$ cat src/rtl/magcomp_pkg.sv
// Shared types and helpers for the serial magnitude-compare accumulator.
package magcomp_pkg;

   typedef enum logic [1:0] {
      IDLE = 2'd0,
      RUN  = 2'd1,
      DONE = 2'd2
   } state_t;

   typedef enum logic [1:0] {
      V_EQ = 2'd0,
      V_GT = 2'd1,
      V_LT = 2'd2
   } verdict_t;

   localparam int DIGITS_DEFAULT = 4;

   // True when exactly one of the three digit-compare flags is set.
   function automatic logic onehot3(input logic c0, input logic c1, input logic c2);
      return ({c0, c1, c2} == 3'b100) ||
             ({c0, c1, c2} == 3'b010) ||
             ({c0, c1, c2} == 3'b001);
   endfunction

endpackage

$ cat src/rtl/cmp_digit_merge.sv
// Folds one digit-compare result into the running verdict (MSD first).
// A malformed digit leaves the verdict untouched and raises bad_o.
module cmp_digit_merge
   import magcomp_pkg::*;
(
   input  verdict_t verdict_i,
   input  logic     c0_i,
   input  logic     c1_i,
   input  logic     c2_i,
   output verdict_t verdict_o,
   output logic     bad_o
);

   // Only an EQ verdict can still be decided; GT/LT are locked.
   always_comb begin
      bad_o     = !onehot3(c0_i, c1_i, c2_i);
      verdict_o = verdict_i;
      if (!bad_o && (verdict_i == V_EQ)) begin
         if (c0_i) begin
            verdict_o = V_GT;
         end else if (c2_i) begin
            verdict_o = V_LT;
         end
      end
   end

endmodule

$ cat src/rtl/serial_magcomp_accum.sv
// Accumulates DIGITS per-digit compare results into a wide-compare verdict
// and flags any non-one-hot digit seen during the compare.
module serial_magcomp_accum
   import magcomp_pkg::*;
#(
   parameter int DIGITS = DIGITS_DEFAULT
) (
   input  logic clk,
   input  logic rst,
   input  logic start,
   input  logic in_valid,
   output logic in_ready,
   input  logic c0,
   input  logic c1,
   input  logic c2,
   output logic done,
   output logic gt,
   output logic eq,
   output logic lt,
   output logic err,
   output logic busy
);

   localparam int            CW   = $clog2(DIGITS + 1);
   localparam logic [CW-1:0] LAST = CW'(DIGITS - 1);

   state_t        state_q,   state_d;
   logic [CW-1:0] cnt_q,     cnt_d;
   verdict_t      verdict_q, verdict_d;
   logic          err_acc_q, err_acc_d;
   logic          done_q,    done_d;
   logic          gt_q,      gt_d;
   logic          eq_q,      eq_d;
   logic          lt_q,      lt_d;
   logic          err_q,     err_d;

   verdict_t      verdict_merged;
   logic          bad_digit;

   cmp_digit_merge u_merge (
      .verdict_i (verdict_q),
      .c0_i      (c0),
      .c1_i      (c1),
      .c2_i      (c2),
      .verdict_o (verdict_merged),
      .bad_o     (bad_digit)
   );

   // Next-state logic; start overrides everything except reset.
   always_comb begin
      state_d   = state_q;
      cnt_d     = cnt_q;
      verdict_d = verdict_q;
      err_acc_d = err_acc_q;
      done_d    = 1'b0;
      gt_d      = gt_q;
      eq_d      = eq_q;
      lt_d      = lt_q;
      err_d     = err_q;

      case (state_q)
         IDLE: begin
            state_d = IDLE;
         end
         RUN: begin
            if (in_valid && !start) begin
               verdict_d = verdict_merged;
               err_acc_d = err_acc_q | bad_digit;
               if (cnt_q == LAST) begin
                  state_d = DONE;
                  cnt_d   = '0;
                  done_d  = 1'b1;
                  gt_d    = (verdict_merged == V_GT);
                  eq_d    = (verdict_merged == V_EQ);
                  lt_d    = (verdict_merged == V_LT);
                  err_d   = err_acc_q | bad_digit;
               end else begin
                  cnt_d = cnt_q + 1'b1;
               end
            end
         end
         DONE: begin
            state_d = IDLE;
         end
         default: begin
            state_d = IDLE;
         end
      endcase

      // A start in any state (re)opens a compare with everything cleared;
      // an in-flight beat on the same edge is discarded.
      if (start) begin
         state_d   = RUN;
         cnt_d     = '0;
         verdict_d = V_EQ;
         err_acc_d = 1'b0;
         done_d    = 1'b0;
         gt_d      = 1'b0;
         eq_d      = 1'b0;
         lt_d      = 1'b0;
         err_d     = 1'b0;
      end
   end

   // State and output registers with synchronous reset.
   always_ff @(posedge clk) begin
      if (rst) begin
         state_q   <= IDLE;
         cnt_q     <= '0;
         verdict_q <= V_EQ;
         err_acc_q <= 1'b0;
         done_q    <= 1'b0;
         gt_q      <= 1'b0;
         eq_q      <= 1'b0;
         lt_q      <= 1'b0;
         err_q     <= 1'b0;
      end else begin
         state_q   <= state_d;
         cnt_q     <= cnt_d;
         verdict_q <= verdict_d;
         err_acc_q <= err_acc_d;
         done_q    <= done_d;
         gt_q      <= gt_d;
         eq_q      <= eq_d;
         lt_q      <= lt_d;
         err_q     <= err_d;
      end
   end

   assign in_ready = (state_q == RUN);
   assign busy     = (state_q == RUN);
   assign done     = done_q;
   assign gt       = gt_q;
   assign eq       = eq_q;
   assign lt       = lt_q;
   assign err      = err_q;

endmodule

$ cat config.mk
export PLATFORM = ihp-sg13g2
export DESIGN_NAME = serial_magcomp_accum
export DESIGN_NICKNAME = d
export VERILOG_FILES = /design/src/rtl/magcomp_pkg.sv /design/src/rtl/cmp_digit_merge.sv /design/src/rtl/serial_magcomp_accum.sv
export SDC_FILE = /design/constraint.sdc
export NUM_CORES = 1
export LEC_CHECK = 0
export BUFFER_PORTS_ARGS = -buffer_cell sg13g2_buf_2
export CORE_AREA = 22 22 85 88
export DETAILED_ROUTE_END_ITERATION = 12
export DIE_AREA = 0 0 107 110
export PLACE_DENSITY_LB_ADDON = 0.3
export SLEW_MARGIN = 15
export SYNTH_ARGS = -nofsm -noshare
export SYNTH_HDL_FRONTEND = slang
export SYNTH_SLANG_ARGS = --single-unit
$ cat constraint.sdc
create_clock -name clk -period 2.25 [get_ports clk]
set_clock_uncertainty 0.15 [all_clocks]
set_input_delay 0.5625 -clock clk [delete_from_list [all_inputs] [get_ports clk]]
set_output_delay 0.5625 -clock clk [all_outputs]
set_load 0.05 [all_outputs]
==> results of run 1 <==
-- cells in the final DEF (no fill, tap or decap), types with 3 or more instances in the layout --
cell type,instances
buf_2,16
nor2_1,8
o21ai_1,3
inv_1,3
tiehi,13
nor3_1,8
nor2b_1,5
nand2b_1,3
dfrbpq_1,13
a21oi_1,6
-- state kept, by name (all words and copies together), names as in the netlist --
signal     flops
err            1
err_acc_q      1
eq             1
verdict_q      2
gt             1
done           1
lt             1
cnt_q          3
state_q        2
-- worst reg2reg max path, stage delays in order (launching register included) --
cell and delay [ps]:
dfrbpq_1 190, nand2b_2 110, or4_1 280, buf_1 130
nor2b_1 80, nor3_1 80
-- cells by family (layout without fill, tap and decap cells) --
logic type | after synthesis | count (layout)
AO/OA/AOI/OAI | 10 | 10
XOR/XNOR | 3 | 3
buffers and inverters | 5 | 21
flip-flops | 13 | 13
other | 1 | 13
AND/OR/NAND/NOR | 32 | 32
-- per-layer routing --
metal / vias to the layer above / share of wire [%] / GRT usage [%]
Metal4: 0 / 0.89 / 0
Metal3: 3 / 42 / 3.344
Metal1: 265 / - / -
Metal5: - / 0 / 0
Metal2: 209 / 57 / 5.351
-- through the flow --
step / util [%] / cell area [µm²] / setup WS [ps]
final: 33.23 / 1343 / 826.0
after global routing: 33.23 / 1343 / 754.3
after CTS: 33.23 / 1343 / 817.4
after detailed placement: 32.42 / 1310 / 709.9
after global placement: 32.42 / 1310 / 722.7
after floorplan: - / 1207 / 825.1
-- power by group through the flow --
stage / Sequential, µW / Combinational (µW) / Clock (µW)
after global placement: 318 / 24.2 / 0
after global routing: 310 / 27.4 / 88.3
after detailed placement: 318 / 24.4 / 0
after floorplan: 318 / 15.5 / 0
final: 311 / 24.7 / 76.5
after CTS: 311 / 24.5 / 79.9
-- cell type report --
cell class	instances	share of cell area [%]
Clock buffer	3	2.027
Clock inverter	1	0.4054
Inverter	2	0.8108
Multi-Input combinational cell	45	32.43
Sequential cell	13	47.43
Tie cell	13	7.027
Timing Repair Buffer	15	9.865
-- worst paths after layout --
path,end,depth (start not counted),start
setup / recovery,busy,3,state_q[1]
hold / removal,cnt_q[2],2,cnt_q[2]
setup reg to reg,lt,5,state_q[1]
hold reg to reg,cnt_q[2],2,cnt_q[2]
==> results.toml, run 1 <==
[clock_tree]
insertion_delay_ps = 170
htreeDepth = 1
ctsResizeCount = 0
cts_buffers = 3
clk_pin_slew_ps = 80
post_cts.repair.setup_buffers = 0
cts_hold_buf = 0
cts_tree = "built"
clk_path_buf_depth = 2
ctsRootBufferMaster = "buf_2"
cts_sinks = 13

[placed_design]
globalplace.congestion = 0.4531
hpwl_um = 1366
port_buffers = 13
place_inst = 88

[logic_synthesis]
ys_seq_area_share_pct = 56.89
synth_comb_area_leader = "simple AND/OR/NAND/NOR gates"
synth_flop_cell = "dfrbpq_1"
synthSimpleGateAreaFrac_pct = 26.42
synth_top_area_share_pct = 56.89
syn-cell-area_um2 = 1119
synth_top_area_cell = "dfrbpq_1"
synth_cell_types = 20
synth_compound_area_share_pct = 8.590
synth.avg_cell_area_um2 = 17.49
synth.most_common_cell = "dfrbpq_1"
synthXorXnorAreaFrac_pct = 3.890
synth.area.mux_share_pct = 0
synth-seq-cells = 13
yosysWarnings = 1
syn_inst = 64
synth.area.top_cells = "dfrbpq_1, nor3_1, nor2_1"
synth_common_cells = "dfrbpq_1, nor2_1, nor3_1"

[power]
peakVddDrop_mv = 0.8568
p_int_uw = 346.9
leakage_uw = 0.1719
pwr-share-clk_pct = 18.6
netSwitchingFraction_pct = 15.81
pwr-share-seq_pct = 75.4
power_density_nw_per_um2 = 307.0
power.switching_uw = 65.18
power_frac_comb_pct = 6.0
power.total_uw = 412.2

[floorplanning]
core_area_um2 = 4041
initial_core_util_pct = 27.71
die_w_um = 107
die-area_um2 = 11770
boundaryPins = 14
rows = 17
die_h_um = 110
tap_cells = 0

[sta]
hold_viol = 0
layout_worst_path_cycle_share_pct = 63.29
drv_fanout = 0
holdWs_ps = 138.6
fin_crit_ps = 1424
fmax_ghz = 0.7022
relSlewSlack_pct = 93.86
fin_tns_setup_ps = 0
finalSetupViolations = 0
worstMarginPinSlew_ps = 154.0
rsz0062_at_grt = "no"
slew_violations = 0

[cells_and_area]
drive_gt1_share_pct = 19.57
multi_input_area_um2 = 435.5
ff_latch_area_um2 = 636.9
nNetsFinal = 100
diodes = 0
syn2layout_area_growth_pct = 19.94
final_cells = 92
fillers = 276

[setup_path]
cp_max_fo = 4
slowest_delay_ps = 190
crit_chain = "nand2b_2 > inv_1 > buf_2"
r2r_setup_slack_ps = 1100
crit_path_end_kind = "primary output"
worst_path_max_delay_cell = "dfrbpq_1"
arrival_ps = 710
cp-start-kind = "register"
critPathRequiredTime_ps = 1540
critPathTopFamily = "buffers and inverters"
crit_buf_inv = 2
path_class = "reg2out"

[worst_hold_path]
hold_path_class = "reg2reg"

[detailed_routing]
wl_metal2_um = 968
wl_metal3_um = 705
drt_wl_total_um = 1690
firstDrtPassIters = 2
avgRoutedWirePerCell_um = 18.37
viasPerCell = 5.185
antenna_left = 0
route.metal4.wl_um = 15
vias = 477
drt_iter0_markers = 17
drc_errors = 0

[global_route]
grt_max_degree = 8
grt_pass1_wl_um = 2707
grt_pass1_vias = 484
antenna_found_initial = 0
gr-total-overflow = 0
grt_usage_pct = 2.121

[status]
status = "completed"

[job]
cap_violations = 0
(Power assumes the default switching activity.)
==> run 2: changes to the inputs <==
- clock period: 2.25 -> 1.43 ns (I/O delays scaled with it)
==> results.toml, run 2 (synthesis gave the netlist of run 1 again) <==
[setup_path]
rr_endpoint = "lt"
path_class = "reg2out"
r2r_setup_slack_ps = 300
rr_startpoint = "state_q[1]"
critPathRequiredTime_ps = 920
arrival_ps = 700
cp_max_fo = 4
crit_path_end_kind = "primary output"
cp-start-kind = "register"
r2r.worst_path.cells = 5

[cells_and_area]
final_cell_mix = "buf_2, dfrbpq_1, tiehi"
largest_reg_flops = 3
diodes = 0
drive_gt1_share_pct = 19.35
syn2layout_area_growth_pct = 20.58
final_common_cell = "buf_2"
final_cells = 93
largest_register = "cnt_q"
nNetsFinal = 101
largest_registers = "cnt_q x3, state_q x2, verdict_q x2"

[status]
status = "completed"

[clock_tree]
ctsResizeCount = 0
insertion_delay_ps = 170
htreeDepth = 1
clk_path_buf_depth = 2
post_cts.repair.setup_buffers = 0
cts_buffers = 3
ctsRootBufferMaster = "buf_2"
clk_pin_slew_ps = 70
cts_sinks = 13
cts_hold_buf = 0
cts_tree = "built"

[detailed_routing]
antenna_left = 0
drt_iter0_markers = 32
vias = 448
drc_errors = 0
drt_wl_total_um = 1678
firstDrtPassIters = 4
avgRoutedWirePerCell_um = 18.04
viasPerCell = 4.817

[sta]
relSlewSlack_pct = 93.86
finalSetupViolations = 0
fin_crit_ps = 1212
fmax_ghz = 0.8250
layout_worst_path_cycle_share_pct = 84.76
drv_fanout = 0
rsz0062_at_grt = "no"
fin_tns_setup_ps = 0
worstMarginPinSlew_ps = 154.0
slew_violations = 0
hold_viol = 0

[floorplanning]
die-area_um2 = 11770
tap_cells = 0
core_area_um2 = 4041
die_w_um = 107
initial_core_util_pct = 27.71
boundaryPins = 14
rows = 17
die_h_um = 110

[job]
cap_violations = 0

[power]
leakage_uw = 0.1692
peakVddDrop_mv = 1.177
power_density_nw_per_um2 = 475.4

[global_route]
grt_usage_pct = 2.094
grt_pass1_wl_um = 2613
grt_max_degree = 8
gr-total-overflow = 0
antenna_found_initial = 0
grt_pass1_vias = 456

[placed_design]
hpwl_um = 1448
place_inst = 89
port_buffers = 13
globalplace.congestion = 0.4531

[worst_hold_path]
hold_path_class = "reg2reg"
hold_depth = 2
hp-start = "cnt_q[2]"
min_to = "cnt_q[2]"
run 2: stage by stage:
stage | hold slack (ps) | cell area [µm²] | setup WS [ps] | util [%] | power [µW]
finish | 137.1 | 1350 | 217.9 | 33.41 | 641.7
global route | 161.0 | 1350 | 161.4 | 33.41 | 661.6
CTS | 145.4 | 1350 | 198.5 | 33.41 | 649.2
detailed placement | 121.4 | 1317 | 91.71 | 32.60 | 539.1
global placement | 120.2 | 1317 | 139.3 | 32.60 | 538.7
floorplan | 104.9 | 1207 | 210.1 | - | 524.9
run 2: how the worst max path moves through the flow:
stage | startpoint | endpoint | slack (ps) | depth (start not counted)
final | state_q[1] | busy | 220 | 3
after global routing | state_q[1] | busy | 160 | 3
after CTS | state_q[1] | busy | 200 | 3
after detailed placement | in_valid | lt | 90 | 6
after global placement | in_valid | gt | 140 | 6
after floorplan | in_valid | eq | 210 | 5
run 2: final cells by class:
| cell class | count | area, µm² |
|---|---|---|
| multi-input cells | 45 | 435.5 |
| clock inverters | 1 | 5.443 |
| clock buffers | 3 | 27.22 |
| inverters | 2 | 10.89 |
| fillers | 280 | 2691 |
| repair buffers | 16 | 139.7 |
| tie cells | 13 | 94.35 |
| flip-flops and latches | 13 | 636.9 |
run 2: critical path, stage by stage (launching register included):
cell	delay (ps)
dfrbpq_1	180
nand2b_2	110
inv_1	80
buf_2	170
run 2: power breakdown:
part	switching, µW	internal, µW
Clock	68.0	44.2
Sequential	0.874	490
Combinational	25.8	13.0
Total	94.7	547
run 2: metal layers:
metal,GRT usage [%],wire length (µm),up-vias
Metal1,-,-,268
Metal4,0,8,0
Metal3,2.994,641,4
Metal2,5.678,1028,176
Metal5,0,0,-
==> run 3: changes to the inputs <==
- ABC_AREA: default -> 1
- clock period: 1.43 -> 1.1 ns (I/O delays scaled with it)
==> results.toml, run 3 <==
[detailed_routing]
drc_errors = 0
firstDrtPassIters = 4
drt_iter0_markers = 46
viasPerCell = 4.682
antenna_left = 0
drt_wl_total_um = 1912
route.metal4.wl_um = 58
wl_metal2_um = 1126
wl_metal3_um = 726
avgRoutedWirePerCell_um = 17.38
vias = 515

[floorplanning]
rows = 17
core_area_um2 = 4041
boundaryPins = 14
tap_cells = 0
die_w_um = 107
die-area_um2 = 11770
initial_core_util_pct = 29.73
die_h_um = 110

[sta]
hold_viol = 0
fmax_ghz = 0.9557
layout_worst_path_cycle_share_pct = 95.13
fin_tns_setup_ps = 0
finalSetupViolations = 0
rsz0062_at_grt = "no"
slew_violations = 0
drv_fanout = 0
worstMarginPinSlew_ps = 185.9
relSlewSlack_pct = 92.59
fin_crit_ps = 1046

[global_route]
grt_pass1_vias = 537
gr-total-overflow = 0
grt_usage_pct = 2.588
antenna_found_initial = 0
grt_max_degree = 8
grt_pass1_wl_um = 3218

[placed_design]
place_inst = 106
port_buffers = 13
globalplace.congestion = 0.4635
hpwl_um = 1640

[clock_tree]
insertion_delay_ps = 170
cts_tree = "built"
clk_pin_slew_ps = 70
clk_path_buf_depth = 2
cts_sinks = 13
htreeDepth = 1
cts_buffers = 3
ctsRootBufferMaster = "buf_2"

[setup_path]
cp_max_fo = 4
cp-start-kind = "register"
crit_path_end_kind = "primary output"
crit_end = "in_ready"
rr_endpoint = "eq"
critPathRequiredTime_ps = 670
r2r.worst_path.cells = 6
rr_startpoint = "cnt_q[0]"
arrival_ps = 620
cp-startpoint = "state_q[1]"
r2r_setup_slack_ps = 130
path_class = "reg2out"

[logic_synthesis]
syn-cell-area_um2 = 1201
synth_cell_types = 22
synth.avg_cell_area_um2 = 15.20
syn_inst = 79
synth-seq-cells = 13
synth_common_cells = "dfrbpq_1, inv_1, nand2_1, nor2_1"
ys_seq_area_share_pct = 53.02
synth.area.top_cells = "dfrbpq_1, nand2_1, nor2_1"
yosysWarnings = 1
synth_flop_cell = "dfrbpq_1"
synth_top_area_cell = "dfrbpq_1"
synth.most_common_cell = "dfrbpq_1"
synth_top_area_share_pct = 53.02

[status]
status = "completed"

[cells_and_area]
largest_register = "cnt_q"
nNetsFinal = 118
syn2layout_area_growth_pct = 25.38
drive_gt1_share_pct = 30.91
final_cell_mix = "buf_2, tiehi, inv_1, dfrbpq_1"
diodes = 0
final_cells = 110
largest_reg_flops = 3
largest_registers = "cnt_q x3, state_q x2, verdict_q x2"
final_common_cell = "buf_2"

[power]
power_density_nw_per_um2 = 569.0
peakVddDrop_mv = 2.340
leakage_uw = 0.1618

[job]
cap_violations = 0

[worst_hold_path]
hold_path_class = "in2reg"
==> run 3: cell type report <==
class	count	area, µm²
Clock inverter	1	5.443
Fill cell	274	2535
Inverter	14	88.91
Timing Repair Buffer	16	185.1
Sequential cell	13	638.7
Tie cell	13	94.35
Multi-Input combinational cell	50	466.3
Clock buffer	3	27.22
==> run 3: through the flow <==
step                instance area, µm²  hold WS (ps)  setup slack [ps]  power [µW]  util, %
floorplan                         1290         124.3             10.08       688.2        -
global placement                  1437         140.4             29.56       710.2    35.56
detailed placement                1437         138.1             25.83       711.4    35.56
CTS                               1501         87.45             9.349       865.3    37.14
global route                      1506         85.93            0.1611       888.5    37.27
finish                            1506         94.13             53.59       856.9    37.27
==> run 3: logic make-up after synthesis <==
family | share of synthesized area, %
simple gates | 30.51
buf+inv | 7.553
compound gates | 8.308
other cells | 0.6042
flops | 53.02
==> run 3: routing by layer <==
metal   vias up  share of wire, %  GRT usage (%)
Metal5        -                 0              0
Metal4        0               3.0              0
Metal3       10                38          3.599
Metal2      204                59          7.149
Metal1      301                 -              -
==> run 3: power by group <==
part           switching, µW  total (µW)  internal [µW]
Clock                   92.6         150           57.6
Combinational           40.2        69.4           29.2
Sequential              1.08         637            636
Total                    134         857            723
==> run 3: repair_timing <==
item / in CTS / in global routing
setup endpoints to repair: 2 / 2
setup buffers: 0 / 0
resized for setup: 5 / 2
hold buffers: 0 / 0
==> run 3: critical path: stages (launching register included) <==
cell	delay [ps]
dfrbpq_2	210
inv_4	20
nand2_2	80
inv_4	50
buf_8	90
==> run 3: worst min-delay path by stage <==
stage,start,end,cells after the start
floorplan,cnt_q[2],cnt_q[2],2
global placement,cnt_q[2],cnt_q[2],2
detailed placement,gt,gt,2
CTS,rst,state_q[0],2
global route,rst,state_q[0],2
finish,rst,state_q[0],2
